### src/rtl/conv_y_pool.sv
// conv_y_pool
//   Downstream stage of the convolution top. Takes one signed y sample per
//   valid/ready handshake, optionally clamps negatives to zero (ReLU), and
//   max-pools non-overlapping pairs within a frame of Y_COUNT samples. With an
//   odd Y_COUNT the final sample of a frame is emitted on its own. Results go
//   through a small first-word-fall-through FIFO to a valid/ready master port.
//   The final result of every frame carries an end-of-frame flag.
//
// Ports
//   clk          : single clock, rising edge
//   reset        : synchronous, active high
//   s_valid_y    : upstream sample valid
//   s_ready_y    : sample accepted this cycle when s_valid_y is also high
//   s_data_in_y  : signed y sample, ACC_SIZE bits
//   m_valid_z    : pooled result valid (FIFO not empty)
//   m_ready_z    : downstream accepts the result
//   m_data_out_z : signed pooled result (0 while the FIFO is empty)
//   m_last_z     : marks the final result of a frame (0 while empty)

module conv_y_pool #(
  parameter int unsigned ACC_SIZE   = 21,
  parameter int unsigned Y_COUNT    = 97,
  parameter int unsigned FIFO_DEPTH = 4,
  parameter bit          RELU_EN    = 1'b1
) (
  input  logic                clk,
  input  logic                reset,
  input  logic                s_valid_y,
  output logic                s_ready_y,
  input  logic [ACC_SIZE-1:0] s_data_in_y,
  output logic                m_valid_z,
  input  logic                m_ready_z,
  output logic [ACC_SIZE-1:0] m_data_out_z,
  output logic                m_last_z
);

  localparam int unsigned CNT_W  = (Y_COUNT > 1) ? $clog2(Y_COUNT) : 1;
  localparam int unsigned PTR_W  = (FIFO_DEPTH > 1) ? $clog2(FIFO_DEPTH) : 1;
  localparam int unsigned FCNT_W = PTR_W + 1;

  localparam logic [CNT_W-1:0]  LAST_IDX = CNT_W'(Y_COUNT - 1);
  localparam logic [FCNT_W-1:0] DEPTH    = FCNT_W'(FIFO_DEPTH);

  typedef enum logic {
    ST_EMPTY = 1'b0,
    ST_HOLD  = 1'b1
  } state_e;

  // ---------------------------------------------------------------------------
  // State
  // ---------------------------------------------------------------------------
  state_e              state_q, state_d;
  logic [CNT_W-1:0]    in_cnt_q, in_cnt_d;
  logic [ACC_SIZE-1:0] hold_q, hold_d;

  // FIFO entry layout: {last, data}
  logic [ACC_SIZE:0]   fifo_q [FIFO_DEPTH];
  logic [PTR_W-1:0]    wr_ptr_q, wr_ptr_d;
  logic [PTR_W-1:0]    rd_ptr_q, rd_ptr_d;
  logic [FCNT_W-1:0]   count_q, count_d;

  // ---------------------------------------------------------------------------
  // Handshakes
  // ---------------------------------------------------------------------------
  logic accept, pop, push;
  logic [ACC_SIZE:0] push_entry;

  // Ready depends on the registered count only, so there is no combinational
  // path from m_ready_z. A full FIFO stalls every input, even one that would
  // only fill the pair register.
  assign s_ready_y = !reset && (count_q < DEPTH);
  assign accept    = s_valid_y && s_ready_y;
  assign m_valid_z = (count_q != '0);
  assign pop       = m_valid_z && m_ready_z;

  // ---------------------------------------------------------------------------
  // ReLU and pair maximum
  // ---------------------------------------------------------------------------
  logic [ACC_SIZE-1:0] y_v;
  logic [ACC_SIZE-1:0] pair_max;
  logic                is_tail;

  assign y_v      = (RELU_EN && s_data_in_y[ACC_SIZE-1]) ? '0 : s_data_in_y;
  // Ties keep hold_q; the two values are identical in that case anyway.
  assign pair_max = ($signed(y_v) > $signed(hold_q)) ? y_v : hold_q;
  assign is_tail  = (in_cnt_q == LAST_IDX);

  // ---------------------------------------------------------------------------
  // Pair FSM and frame counter
  // ---------------------------------------------------------------------------
  always_comb begin
    state_d    = state_q;
    in_cnt_d   = in_cnt_q;
    hold_d     = hold_q;
    push       = 1'b0;
    push_entry = '0;

    if (accept) begin
      in_cnt_d = is_tail ? '0 : in_cnt_q + CNT_W'(1);
      unique case (state_q)
        ST_EMPTY: begin
          if (is_tail) begin
            // Odd frame length: the last sample has no partner and leaves alone.
            push       = 1'b1;
            push_entry = {1'b1, y_v};
          end else begin
            hold_d  = y_v;
            state_d = ST_HOLD;
          end
        end
        ST_HOLD: begin
          push       = 1'b1;
          push_entry = {is_tail, pair_max};
          state_d    = ST_EMPTY;
        end
        default: state_d = ST_EMPTY;
      endcase
    end
  end

  always_ff @(posedge clk) begin
    if (reset) begin
      state_q  <= ST_EMPTY;
      in_cnt_q <= '0;
      hold_q   <= '0;
    end else begin
      state_q  <= state_d;
      in_cnt_q <= in_cnt_d;
      hold_q   <= hold_d;
    end
  end

  // ---------------------------------------------------------------------------
  // Output FIFO
  // ---------------------------------------------------------------------------
  // A push always comes from an accept, which already required count < DEPTH,
  // so a push is never issued against a full FIFO. A simultaneous push and pop
  // leaves the count unchanged while both pointers advance.
  always_comb begin
    wr_ptr_d = wr_ptr_q;
    rd_ptr_d = rd_ptr_q;
    count_d  = count_q;
    if (push) wr_ptr_d = wr_ptr_q + PTR_W'(1);
    if (pop)  rd_ptr_d = rd_ptr_q + PTR_W'(1);
    unique case ({push, pop})
      2'b10:   count_d = count_q + FCNT_W'(1);
      2'b01:   count_d = count_q - FCNT_W'(1);
      default: count_d = count_q;
    endcase
  end

  always_ff @(posedge clk) begin
    if (reset) begin
      wr_ptr_q <= '0;
      rd_ptr_q <= '0;
      count_q  <= '0;
    end else begin
      wr_ptr_q <= wr_ptr_d;
      rd_ptr_q <= rd_ptr_d;
      count_q  <= count_d;
    end
  end

  // Storage needs no reset: every read is qualified by count_q.
  always_ff @(posedge clk) begin
    if (push) fifo_q[wr_ptr_q] <= push_entry;
  end

  logic [ACC_SIZE:0] head;
  assign head         = m_valid_z ? fifo_q[rd_ptr_q] : '0;
  assign m_data_out_z = head[ACC_SIZE-1:0];
  assign m_last_z     = head[ACC_SIZE];

endmodule
### config.mk
export PLATFORM = ihp-sg13g2
export DESIGN_NAME = conv_y_pool
export DESIGN_NICKNAME = d
export VERILOG_FILES = /design/src/rtl/conv_y_pool.sv
export SDC_FILE = /design/constraint.sdc
export NUM_CORES = 1
export LEC_CHECK = 0
export ABC_CLOCK_PERIOD_IN_PS = 1600
export BUFFER_PORTS_ARGS = -buffer_cell sg13g2_buf_2
export CORE_MARGIN = 25
export CORE_UTILIZATION = 40
export CTS_BUF_LIST = sg13g2_buf_8 sg13g2_buf_16
export CTS_CLUSTER_DIAMETER = 100
export CTS_CLUSTER_SIZE = 5
export DETAILED_ROUTE_END_ITERATION = 8
export GPL_TIMING_DRIVEN = 1
export PLACE_DENSITY = 0.6
export SLEW_MARGIN = 0
export SYNTH_ARGS = -nofsm -noshare
export SYNTH_HDL_FRONTEND = slang
export SYNTH_SLANG_ARGS = --single-unit
### constraint.sdc
create_clock -name clk -period 1.6 [get_ports clk]
set_input_delay 0.16 -clock clk [delete_from_list [all_inputs] [get_ports clk]]
set_output_delay 0.16 -clock clk [all_outputs]
set_load 0.005 [all_outputs]
# Word-level counts from Yosys, hierarchy flattened

Memories as Yosys holds them, arrays and structs flattened. A register that Yosys moved wholly into a read port is not among the register bits.
Cells that the tools add are included.

Add/subtract/negate cells: 5
Order comparisons: 2
Eq/ne operators: 3
Multiplexer cells: 17
Bitwise logic cells: 2
Reduce and logical (&&, ||, !) cells: 7

Operator list:

| kind                                                 | number |
|---|---|
| 2-to-1 mux 22 bit                                    | 3 |
| one-hot mux 22 bit (2 select lines)                  | 1 |
| > comparator 21 bit                                  | 1 |
| 2-to-1 mux 21 bit                                    | 1 |
| 2-to-1 mux 20 bit                                    | 1 |
| adder 7 x 1 -> 7 bit (second input constant)         | 1 |
| equality test 7 bit (second input constant)          | 1 |
| 2-to-1 mux 7 bit                                     | 1 |
| one-hot mux 3 bit (2 select lines)                   | 1 |
| 2-to-1 mux 1 bit                                     | 5 |
| adder 2 x 1 -> 2 bit (second input constant)         | 2 |
| 2-to-1 mux 2 bit                                     | 2 |
| one-hot mux 1 bit (2 select lines)                   | 2 |
| adder 3 x 1 -> 3 bit (second input constant)         | 1 |
| logical AND 1 bit                                    | 3 |
| less-than comparator 3 bit (second input constant)   | 1 |
| AND reduction 3 bit                                  | 1 |
| nonzero test 3 bit                                   | 1 |
| subtractor 3 x 1 -> 3 bit (second input constant)    | 1 |
| equality test 2 x 1 -> 1 bit (second input constant) | 1 |
| equality test 2 bit (second input constant)          | 1 |
| NOT 1 bit                                            | 2 |
| nonzero test 2 bit                                   | 1 |
| logical NOT 1 bit                                    | 1 |

Register bits: 36
RAM bits: 88
Input port bits: 25
Output and inout bits: 24
Word-level logic and storage cells: 43
Memories kept: 1

Memories:

| memory | depth | width | rd ports | clocked after Yosys merged registers in | write ports | RTL line | RTL |
|---|---|---|---|---|---|---|---|
| fifo_q | 4     | 22    | 1        | 1                                       | 1           | 57       | `logic [ACC_SIZE:0] fifo_q [FIFO_DEPTH];` |

# Longest topological paths before layout

Gate-level depths: netlist (run 1).

Depth after elaboration: 6
Depth in mapped cells: 12
Gate-level depth less buffers: 8

# Worst setup path before layout (run 1)

No wires, ideal clock.

Path type: register to register
Start: reg hold_q[15]
End: mem fifo_q[2][7] (netlist bit)
Library setup time: 0.128 ns
Arrival time: 1.470 ns
Required time: 1.472 ns
Slack: 0.002 ns
Cell stages (with the launch flop): 12
Buffers on the path: 3
Clock period less this slack: 1.598 ns
Cells stage by stage: dfrbpq_1 -> buf_8 -> xnor2_1 -> a22oi_1 -> o21ai_1 -> a21o_1 -> a221oi_1 -> buf_4 -> buf_4 -> mux2_1 -> nor4_2 -> o21ai_1

Longest elaborated chain between the ends: 4

Ends and longest elaborated chain:

| what                                | RTL line | RTL |
|---|---|---|
| start, declared                     | 54       | `logic [ACC_SIZE-1:0] hold_q, hold_d;` |
| start signal, assigned              | 129      | `hold_q <= hold_d;` |
| > comparator 21 bit                 | 85       | `assign pair_max = ($signed(y_v) > $signed(hold_q)) ? y_v : hold_q;` |
| 2-to-1 mux 21 bit                   | 85       |  |
| one-hot mux 22 bit (2 select lines) | 100      | `unique case (state_q)` |
| 2-to-1 mux 22 bit                   | 98       | `if (accept) begin` |
| end, declared                       | 57       |  |

Every way passes these cells.

# Worst setup path in the final report (run 1)

Start: reg hold_q[11]
End: mem fifo_q[1][4] (netlist bit)

Same word-level chain as after synthesis.

==> results of run 1 <==
[critical path, delay by kind of cell, from the launching register on]
kind,cells,cell delay (ns)
simple gates,3,0.43
flops,1,0.19
buf+inv,4,0.38
compound gates,5,0.58
[per-layer routing]
metal,track usage,up-vias,part of all wire
Metal1,-,4095,-
Metal5,0,-,0
Metal4,0.000297,0,0.011
Metal3,0.121,90,0.48
Metal2,0.154,3412,0.51
[layout make-up]
type                            count  area share
Multi-Input combinational cell    686       0.381
Sequential cell                   121       0.303
Timing Repair Buffer              342       0.186
Clock buffer                       49      0.0767
Tie cell                          122      0.0452
Inverter                           20     0.00564
Clock inverter                      7     0.00194
[timing repair]
item	CTS	global route
resized for setup	54	33
setup endpoints to repair	78	85
setup buffers	23	14
hold buffers	3	1
hold endpoints to repair	3	1
pin swaps	55	36
[cells in the mapped netlist, types with 7 or more instances]
library cell and number:
xnor2_1 12, mux4_1 21, inv_1 19, a21oi_1 48, dfrbpq_1 121, mux2_1 19, nand4_1 24, a221oi_1 24
buf_8 14, nor2_1 43, xor2_1 9, a22oi_1 13, or2_1 21, nor3_1 7, and4_1 23, o21ai_1 131
buf_4 22, and2_1 48, nor4_2 19, buf_2 38, nor2b_1 21, nand3_1 26, nand2b_1 30, buf_1 45
nand2_1 132
[state kept, by name, summed over array words and instances (netlist names), named ones only]
register	cells
count_q	3
fifo_q	84
hold_q	20
in_cnt_q	7
rd_ptr_q	2
state_q	1
wr_ptr_q	2
[per-stage QoR]
stage | power, W | hold WS (ns) | cell area, um^2 | utilization | setup TNS, ns
final | 0.00963 | 0.0246 | 19600 | 0.540 | -4.86
after global routing | 0.00996 | 0.00907 | 19600 | 0.540 | -17.22
after CTS | 0.00963 | 0.00773 | 19300 | 0.532 | -6.11
after detailed placement | 0.00532 | 0.276 | 17200 | 0.474 | -12.84
after global placement | 0.00531 | 0.272 | 17200 | 0.474 | -10.27
after floorplan | 0.00502 | 0.262 | 15700 | - | 0
[worst min path at each step]
stage | cells after the start | slack (ns) | to | from
after global routing | 4 | 0.009 | hold_q[3]$_SDFFE_PP0P_ | s_data_in_y[3]
after global placement | 2 | 0.27 | fifo_q[3][0]$_DFFE_PP_ | fifo_q[3][0]$_DFFE_PP_
after CTS | 3 | 0.008 | hold_q[5]$_SDFFE_PP0P_ | s_data_in_y[5]
after detailed placement | 2 | 0.28 | fifo_q[3][0]$_DFFE_PP_ | fifo_q[3][0]$_DFFE_PP_
after floorplan | 2 | 0.26 | fifo_q[1][0]$_DFFE_PP_ | fifo_q[1][0]$_DFFE_PP_
final | 3 | 0.02 | hold_q[15]$_SDFFE_PP0P_ | s_data_in_y[15]
[power by group through the flow]
stage	clock [W]	sequential, W	combinational (W)
floorplan	0	0.00435	0.000670
global placement	0	0.00437	0.000941
detailed placement	0	0.00437	0.000951
CTS	0.00425	0.00434	0.00103
global route	0.00443	0.00435	0.00118
finish	0.00421	0.00434	0.00108
[kinds of logic (layout without fill, tap and decap cells)]
kind of cell           after synthesis  in the layout  synth area share
AND/OR/NAND/NOR                    406            406             0.257
XOR/XNOR                            21             21            0.0205
flip-flops                         121            121             0.399
buffers and inverters              140            418            0.0995
AO/OA/AOI/OAI                      219            219             0.145
multiplexers                        40             40            0.0772
other                                2            122          0.000978
==> flow_summary.json, run 1 <==
{
  "crit_slowest_cell": "and4_2",
  "grtUsageTotal": 0.0680,
  "port_buffers": 47,
  "synth.largest_area_cell": "dfrbpq_1",
  "clock-skew-final_ns": 0.0215,
  "p_clk_frac": 0.437,
  "crit_arrival_ns": 1.93,
  "max_freq_ghz": 0.591,
  "post-route-min-period_ns": 1.69,
  "drv_fanout": 1,
  "failed_checks": "max-fanout violations, negative setup slack",
  "post-place-ws_ns": -0.208,
  "die_h_um": 243,
  "core_area_mm2": 0.0363,
  "netlist_instances": 949,
  "grt_pass1_wl_mm": 47.8,
  "post-dp-hpwl_mm": 22.5,
  "rows": 50,
  "seq_power_share": 0.451,
  "root_buffer": "buf_8",
  "area_growth_pct": 32.1,
  "status": "finished with violations",
  "synth_top_area_frac": 0.399,
  "period_share": 1.06,
  "dr.pass1.iters": 4,
  "final_cell_mix": "buf_1, o21ai_1, nand2_1",
  "crit_path_end_kind": "flop",
  "drcViolationCount": 0,
  "rsz0062_at_grt": "true",
  "path_common_cell": "o21ai_1",
  "reg2reg_depth": 12,
  "metal4WireLength_um": 337,
  "final_common_cell": "buf_1",
  "multiInputGateArea_mm2": 0.00747,
  "final_max_slew_viol_count": 0,
  "dr_wl_metal3_mm": 14.3,
  "htree_levels": 5,
  "r2r_setup_slack_ns": -0.09,
  "clk_pin_slew_worst_paths_ns": 0.03,
  "wirelength_mm": 30.1,
  "max_cap_violations": 0,
  "diodes": 0,
  "crit_fanout": 8,
  "metal2Wirelength_mm": 15.4,
  "first_global_vias": 7965,
  "ant_nets": 0,
  "max_slew_margin": 0.874,
  "grt_overflow": 0,
  "cp-start-kind": "flop",
  "cp_cell_sequence": "nor2b_1 > a22oi_1 > o21ai_1 > and4_2 > o21ai_1 > buf_1 > buf_8 > buf_16 > a221oi_1 > nor4_2 > buf_2 > o21ai_1",
  "die_w_um": 243,
  "critPathCapture": "fifo_q[1][4]$_DFFE_PP_",
  "yosysUniqueCellTypes": 37,
  "dp.cells": 1262,
  "syn_area_mm2": 0.0148,
  "cts_tree": "built",
  "avgSynthCellArea_um2": 15.6,
  "synth-seq-cells": 121,
  "cp.required_ns": 1.84,
  "r2r_start": "hold_q[11]$_SDFFE_PP0P_",
  "numCtsBuffers": 49,
  "tightest_slew_ns": 0.316,
  "taps": 0,
  "clk_latency_ns": 0.38,
  "sw_frac_of_total": 0.186,
  "drive_gt1_frac": 0.195,
  "start_util": 0.409,
  "yosys-top-cells-area": "dfrbpq_1, o21ai_1, nand2_1",
  "crit_type": "flop to flop",
  "fill_cells": 2081,
  "clock_path_buffers": 3,
  "drtIter0Drc": 354,
  "via_per_inst": 5.64,
  "worst_path_largest_cell_delay_ns": 0.25,
  "vdd_ir_drop_max_mv": 10.5,
  "p_sw_w": 0.00179,
  "wl_per_cell_um": 22.3,
  "seq_area_mm2": 0.00595,
  "hold_viol": 0,
  "gp_congestion": 0.487,
  "cts.sinks": 121,
  "grt_max_degree": 17,
  "reg2reg_to": "fifo_q[1][4]$_DFFE_PP_",
  "final_cells": 1347,
  "finalWorstSetupSlack_ns": -0.0925,
  "antenna_found_initial": 0,
  "power-per-cell-area_mw_per_mm2": 491,
  "final_nets": 1367,
  "setup_viol": 76,
  "dieArea_mm2": 0.0589,
  "vias": 7597,
  "synth_ff_type": "dfrbpq_1",
  "total_leakage_power_nw": 1170,
  "io_pins": 49,
  "yosysWarningCount": 1,
  "cp-startpoint": "hold_q[11]$_SDFFE_PP0P_",
  "p_comb_frac": 0.112,
  "seq_area_frac_synth": 0.399,
  "p_int_w": 0.00784,
  "hold_class": "input port to flop"
}
No activity file was read; power rests on OpenSTA's default activity.
==> run 2: changes to the inputs <==
--- a/config.mk
+++ b/config.mk
@@ -7,14 +7,16 @@
 export LEC_CHECK = 0
 export ABC_CLOCK_PERIOD_IN_PS = 1600
 export BUFFER_PORTS_ARGS = -buffer_cell sg13g2_buf_2
+export CELL_PAD_IN_SITES_DETAIL_PLACEMENT = 2
+export CELL_PAD_IN_SITES_GLOBAL_PLACEMENT = 2
 export CORE_MARGIN = 25
-export CORE_UTILIZATION = 40
+export CORE_UTILIZATION = 38
 export CTS_BUF_LIST = sg13g2_buf_8 sg13g2_buf_16
 export CTS_CLUSTER_DIAMETER = 100
 export CTS_CLUSTER_SIZE = 5
 export DETAILED_ROUTE_END_ITERATION = 8
 export GPL_TIMING_DRIVEN = 1
-export PLACE_DENSITY = 0.6
+export PLACE_DENSITY = 0.8
 export SLEW_MARGIN = 0
 export SYNTH_ARGS = -nofsm -noshare
 export SYNTH_HDL_FRONTEND = slang
==> flow_summary.json, run 2 (synthesis results as in run 1) <==
{
  "fin_setup_tns_ns": -31.04,
  "dr.pass1.iters": 5,
  "tightest_slew_ns": 0.429,
  "cp-start-kind": "flop",
  "grt_max_degree": 17,
  "final_nets": 1402,
  "rows": 51,
  "seq_power_share": 0.434,
  "area_growth_pct": 35.4,
  "dr_wl_metal3_mm": 20.7,
  "sw_frac_of_total": 0.216,
  "wirelength_mm": 54.7,
  "cp_cell_sequence": "buf_1 > inv_1 > a22oi_1 > a21oi_1 > a21o_1 > a221oi_1 > buf_2 > buf_8 > buf_16 > mux2_2 > nor4_2 > buf_2 > o21ai_1",
  "taps": 0,
  "port_buffers": 47,
  "vias": 9401,
  "crit_type": "flop to flop",
  "failed_checks": "max-fanout violations, negative setup slack",
  "p_clk_frac": 0.435,
  "top_regs": "fifo_q (84), hold_q (20), in_cnt_q (7)",
  "hold_class": "input port to flop",
  "total_leakage_power_nw": 1240,
  "cts_tree": "built",
  "metal4WireLength_mm": 3.68,
  "min_delay_path_depth": 3,
  "first_global_vias": 9359,
  "antenna_found_initial": 0,
  "metal2Wirelength_mm": 30.2,
  "p_int_w": 0.00789,
  "io_pins": 49,
  "p_comb_frac": 0.131,
  "period_share": 1.31,
  "dpl_cell_area_mm2": 0.0175,
  "max_cap_violations": 0,
  "largest_reg_flops": 84,
  "hold_ws_ns": 0.0482,
  "htree_levels": 5,
  "gp_congestion": 0.485,
  "root_buffer": "buf_8",
  "post-dp-hpwl_mm": 27.8,
  "final_max_slew_viol_count": 0,
  "rsz0062_at_grt": "true",
  "clock-skew-final_ns": 0.0179,
  "drive_gt1_frac": 0.212,
  "setup_viol": 82,
  "finalWorstSetupSlack_ns": -0.495,
  "hold_viol": 0,
  "numCtsBuffers": 49,
  "clock_path_buffers": 3,
  "drtIter0Drc": 703,
  "crit_fanout": 7,
  "post-route-min-period_ns": 2.09,
  "start_util": 0.391,
  "vdd_ir_drop_max_mv": 12.6,
  "power_w": 0.0101,
  "cp.required_ns": 1.83,
  "final_cell_mix": "buf_1, o21ai_1, nand2_1",
  "core_area_mm2": 0.0379,
  "wl_per_cell_um": 39.6,
  "post-route-cell-area_mm2": 0.0201,
  "power-per-cell-area_mw_per_mm2": 501,
  "clk_pin_slew_worst_paths_ns": 0.03,
  "worst_path_largest_cell_delay_ns": 0.21,
  "largest_register": "fifo_q",
  "ant_nets": 0,
  "final_common_cell": "buf_1",
  "die_h_um": 248,
  "dieArea_mm2": 0.0613,
  "status": "finished with violations",
  "clk_latency_ns": 0.39,
  "diodes": 0,
  "grtUsageTotal": 0.104,
  "crit_path_end_kind": "flop",
  "drcViolationCount": 0,
  "die_w_um": 248,
  "drv_fanout": 1,
  "via_per_inst": 6.80,
  "grt_overflow": 0,
  "reg2reg_depth": 13,
  "max_freq_ghz": 0.477,
  "p_sw_w": 0.00217,
  "cts.sinks": 121,
  "crit_arrival_ns": 2.32,
  "crit_slowest_cell": "dfrbpq_2",
  "max_slew_margin": 0.829,
  "grt_pass1_wl_mm": 73.0,
  "path_common_cell": "buf_2"
}
[run 2: cell type report]
cell class,count,area [um^2]
Inverter,20,112
Timing Repair Buffer,377,4070
Fill cell,2370,17800
Clock buffer,49,1500
Tie cell,122,885
Clock inverter,7,38.1
Multi-Input combinational cell,686,7530
Sequential cell,121,5950
[run 2: worst paths after layout]
path / start / endpoint / slack (ns)
max reg2reg: hold_q[17]$_SDFFE_PP0P_ / fifo_q[2][1]$_DFFE_PP_ / -0.49
min reg2reg: fifo_q[1][15]$_DFFE_PP_ / fifo_q[1][15]$_DFFE_PP_ / 0.29
max: hold_q[17]$_SDFFE_PP0P_ / fifo_q[2][1]$_DFFE_PP_ / -0.49
min: reset / in_cnt_q[5]$_SDFFE_PP0P_ / 0.05
[run 2: timing repair]
action                     in CTS  in global routing
setup buffers                  24                 22
hold endpoints to repair        2                  1
setup endpoints to repair      84                 93
gates cloned                    0                  0
hold buffers                    2                  1
gates resized for setup        59                 48
pin swaps                      65                 44
[run 2: worst max-delay path, delay by kind of cell, from the launching register on]
family          cells  cell delay, ns
buf+inv             6            0.73
compound gates      5            0.58
flops               1            0.21
mux                 1            0.20
simple gates        1            0.20
[run 2: per-layer routing]
layer,vias to the layer above,part of all wire,track usage
Metal5,-,0.0014,0
Metal1,4169,-,-
Metal4,9,0.067,0.00942
Metal3,455,0.38,0.142
Metal2,4768,0.55,0.281
[run 2: power by group through the flow]
stage | sequential (W) | clock (W) | combinational, W
after global routing | 0.00437 | 0.00456 | 0.00140
after CTS | 0.00435 | 0.00429 | 0.00114
after global placement | 0.00437 | 0 | 0.000972
after detailed placement | 0.00438 | 0 | 0.00101
final | 0.00437 | 0.00438 | 0.00132
after floorplan | 0.00435 | 0 | 0.000670
[run 2: stage by stage]
stage / instances / utilization / setup WS, ns
3_3_place_gp: 1283 / 0.460 / -0.196
4_1_cts: 1364 / 0.518 / -0.199
2_1_floorplan: 1069 / - / 0.00249
6_report: 1382 / 0.530 / -0.495
5_1_grt: 1382 / 0.530 / -0.586
3_5_place_dp: 1284 / 0.460 / -0.406
==> run 3: changes to the inputs <==
==> constraint.sdc (replaced) <==
create_clock -name clk -period 1.6 [get_ports clk]
set_input_delay 0.16 -clock clk [delete_from_list [all_inputs] [get_ports clk]]
set_output_delay 0.16 -clock clk [all_outputs]
set_load 0.02 [all_outputs]
==> flow_summary.json, run 3 (synthesis results as in run 1) <==
{
  "crit_arrival_ns": 2.40,
  "period_share": 1.34,
  "failed_checks": "max-fanout violations, negative setup slack",
  "reg2reg_to": "fifo_q[1][13]$_DFFE_PP_",
  "antenna_found_initial": 0,
  "htree_levels": 5,
  "post-route-min-period_ns": 2.15,
  "worst_path_largest_cell_delay_ns": 0.25,
  "taps": 0,
  "root_buffer": "buf_8",
  "cts.sinks": 121,
  "hold_viol": 0,
  "clk_pin_slew_worst_paths_ns": 0.03,
  "ant_nets": 0,
  "rows": 51,
  "tightest_slew_ns": 0.419,
  "io_pins": 49,
  "vias": 9395,
  "cp-start-kind": "flop",
  "cp_cell_sequence": "xnor2_1 > and3_1 > o21ai_1 > a221oi_1 > buf_4 > buf_16 > buf_1 > buf_1 > nand4_1 > o21ai_1 > nor4_2 > buf_2 > o21ai_1",
  "area_growth_pct": 35.3,
  "finalWorstSetupSlack_ns": -0.548,
  "crit_slowest_cell": "a221oi_1",
  "path_buf_inv": 5,
  "utilization": 0.529,
  "vdd_ir_drop_max_mv": 25.3,
  "crit_fanout": 5,
  "max_cap_violations": 0,
  "final_nets": 1399,
  "grtUsageTotal": 0.102,
  "top_regs": "fifo_q (84), hold_q (20), in_cnt_q (7)",
  "holdPathEnd": "hold_q[3]$_SDFFE_PP0P_",
  "total_leakage_power_nw": 1240,
  "grt_overflow": 0,
  "final_common_cell": "buf_1",
  "diodes": 0,
  "setup_viol": 76,
  "fill_cells": 2366,
  "crit_type": "flop to flop",
  "r2r_setup_slack_ns": -0.55,
  "crit_path_end_kind": "flop",
  "wl_per_cell_um": 39.6,
  "final_cells": 1379,
  "post-dp-hpwl_mm": 27.8,
  "die_w_um": 248,
  "dieArea_mm2": 0.0613,
  "port_buffers": 47,
  "numCtsBuffers": 49,
  "clock-skew-final_ns": 0.0332,
  "core_area_mm2": 0.0379,
  "hold_class": "input port to flop",
  "drv_fanout": 1,
  "clock_path_buffers": 3,
  "cp.required_ns": 1.85,
  "cts_tree": "built",
  "drtIter0Drc": 755,
  "via_per_inst": 6.81,
  "dr.pass1.iters": 4,
  "largest_reg_flops": 84,
  "final_cell_mix": "buf_1, o21ai_1, nand2_1",
  "start_util": 0.391,
  "max_freq_ghz": 0.466,
  "critical-path-top-delay-family": "buffers and inverters",
  "rsz0062_at_grt": "true",
  "power-per-cell-area_mw_per_mm2": 501,
  "min_from": "s_data_in_y[3]",
  "gp_congestion": 0.483,
  "final_max_slew_viol_count": 0,
  "clk_latency_ns": 0.40,
  "dp.cells": 1277,
  "largest_register": "fifo_q",
  "first_global_vias": 9386,
  "path_common_cell": "o21ai_1",
  "r2r_start": "hold_q[3]$_SDFFE_PP0P_",
  "drive_gt1_frac": 0.196,
  "grt_pass1_wl_mm": 72.6,
  "die_h_um": 248,
  "reg2reg_depth": 13,
  "status": "finished with violations",
  "max_slew_margin": 0.833,
  "grt_max_degree": 17,
  "wirelength_mm": 54.6,
  "min_delay_path_depth": 3,
  "drcViolationCount": 0
}
==> run 3: changes by cell type in the layout (fill, tap and decap cells not counted), sizes merged <==
cell | before | now
buf | 423 | 415
dlygate4sd3 | 3 | 8
==> run 3: worst max-delay path by stage <==
stage	start	to	slack (ns)	cells past startpoint
after floorplan	hold_q[15]$_SDFFE_PP0P_	fifo_q[2][7]$_DFFE_PP_	0.002	11
after global placement	s_data_in_y[20]	fifo_q[2][5]$_DFFE_PP_	-0.28	12
after detailed placement	s_data_in_y[20]	fifo_q[0][5]$_DFFE_PP_	-0.33	12
after CTS	hold_q[17]$_SDFFE_PP0P_	fifo_q[3][5]$_DFFE_PP_	-0.17	12
after global routing	hold_q[9]$_SDFFE_PP0P_	fifo_q[3][5]$_DFFE_PP_	-0.61	11
final	hold_q[3]$_SDFFE_PP0P_	fifo_q[1][13]$_DFFE_PP_	-0.55	13
==> run 3: final cells by class <==
cell class / count / area, um^2 / share of cell area
Clock buffer: 49 / 1500 / 0.0749
Clock inverter: 7 / 38.1 / 0.00190
Inverter: 20 / 111 / 0.00551
Multi-Input combinational cell: 686 / 7490 / 0.373
Sequential cell: 121 / 5950 / 0.296
Tie cell: 122 / 885 / 0.0441
Timing Repair Buffer: 374 / 4100 / 0.204
==> run 3: where the power goes <==
group,internal (W),switching (W)
registers,0.00429,0.0000783
logic,0.000622,0.000704
clock network,0.00298,0.00138
total,0.00789,0.00216
==> run 3: through the flow <==
step                      setup TNS, ns  total power [W]  worst slack [ns]  hold slack [ns]  cell area [um^2]
final                            -30.40           0.0101            -0.548           0.0597             20100
after global routing             -35.90           0.0103            -0.615           0.0193             20100
after CTS                         -9.78          0.00977            -0.173           0.0447             19700
after detailed placement         -17.26          0.00539            -0.331            0.277             17400
after global placement           -13.90          0.00535            -0.280            0.271             17400
after floorplan                       0          0.00503           0.00249            0.262             15700
==> run 3: worst reg2reg max path: stages (launching register included) <==
cell and delay [ns]:
dfrbpq_2 0.22, xnor2_1 0.14, and3_1 0.17, o21ai_1 0.10, a221oi_1 0.25, buf_4 0.21, buf_16 0.10, buf_1 0.10
buf_1 0.12, nand4_1 0.17, o21ai_1 0.13, nor4_2 0.08, buf_2 0.12, o21ai_1 0.11
==> run 3: repair_timing <==
action / in CTS / in global routing
resized for setup: 71 / 31
hold endpoints to repair: 2 / 6
setup endpoints to repair: 89 / 106
pin swaps: 58 / 39
setup buffers: 34 / 15
hold buffers: 2 / 6
==> run 3: layer usage <==
metal / wire length [um] / part of all wire / track usage
Metal2: 30600 / 0.56 / 0.278
Metal3: 20700 / 0.38 / 0.140
Metal4: 3310 / 0.061 / 0.00724
Metal5: 0 / 0 / 0
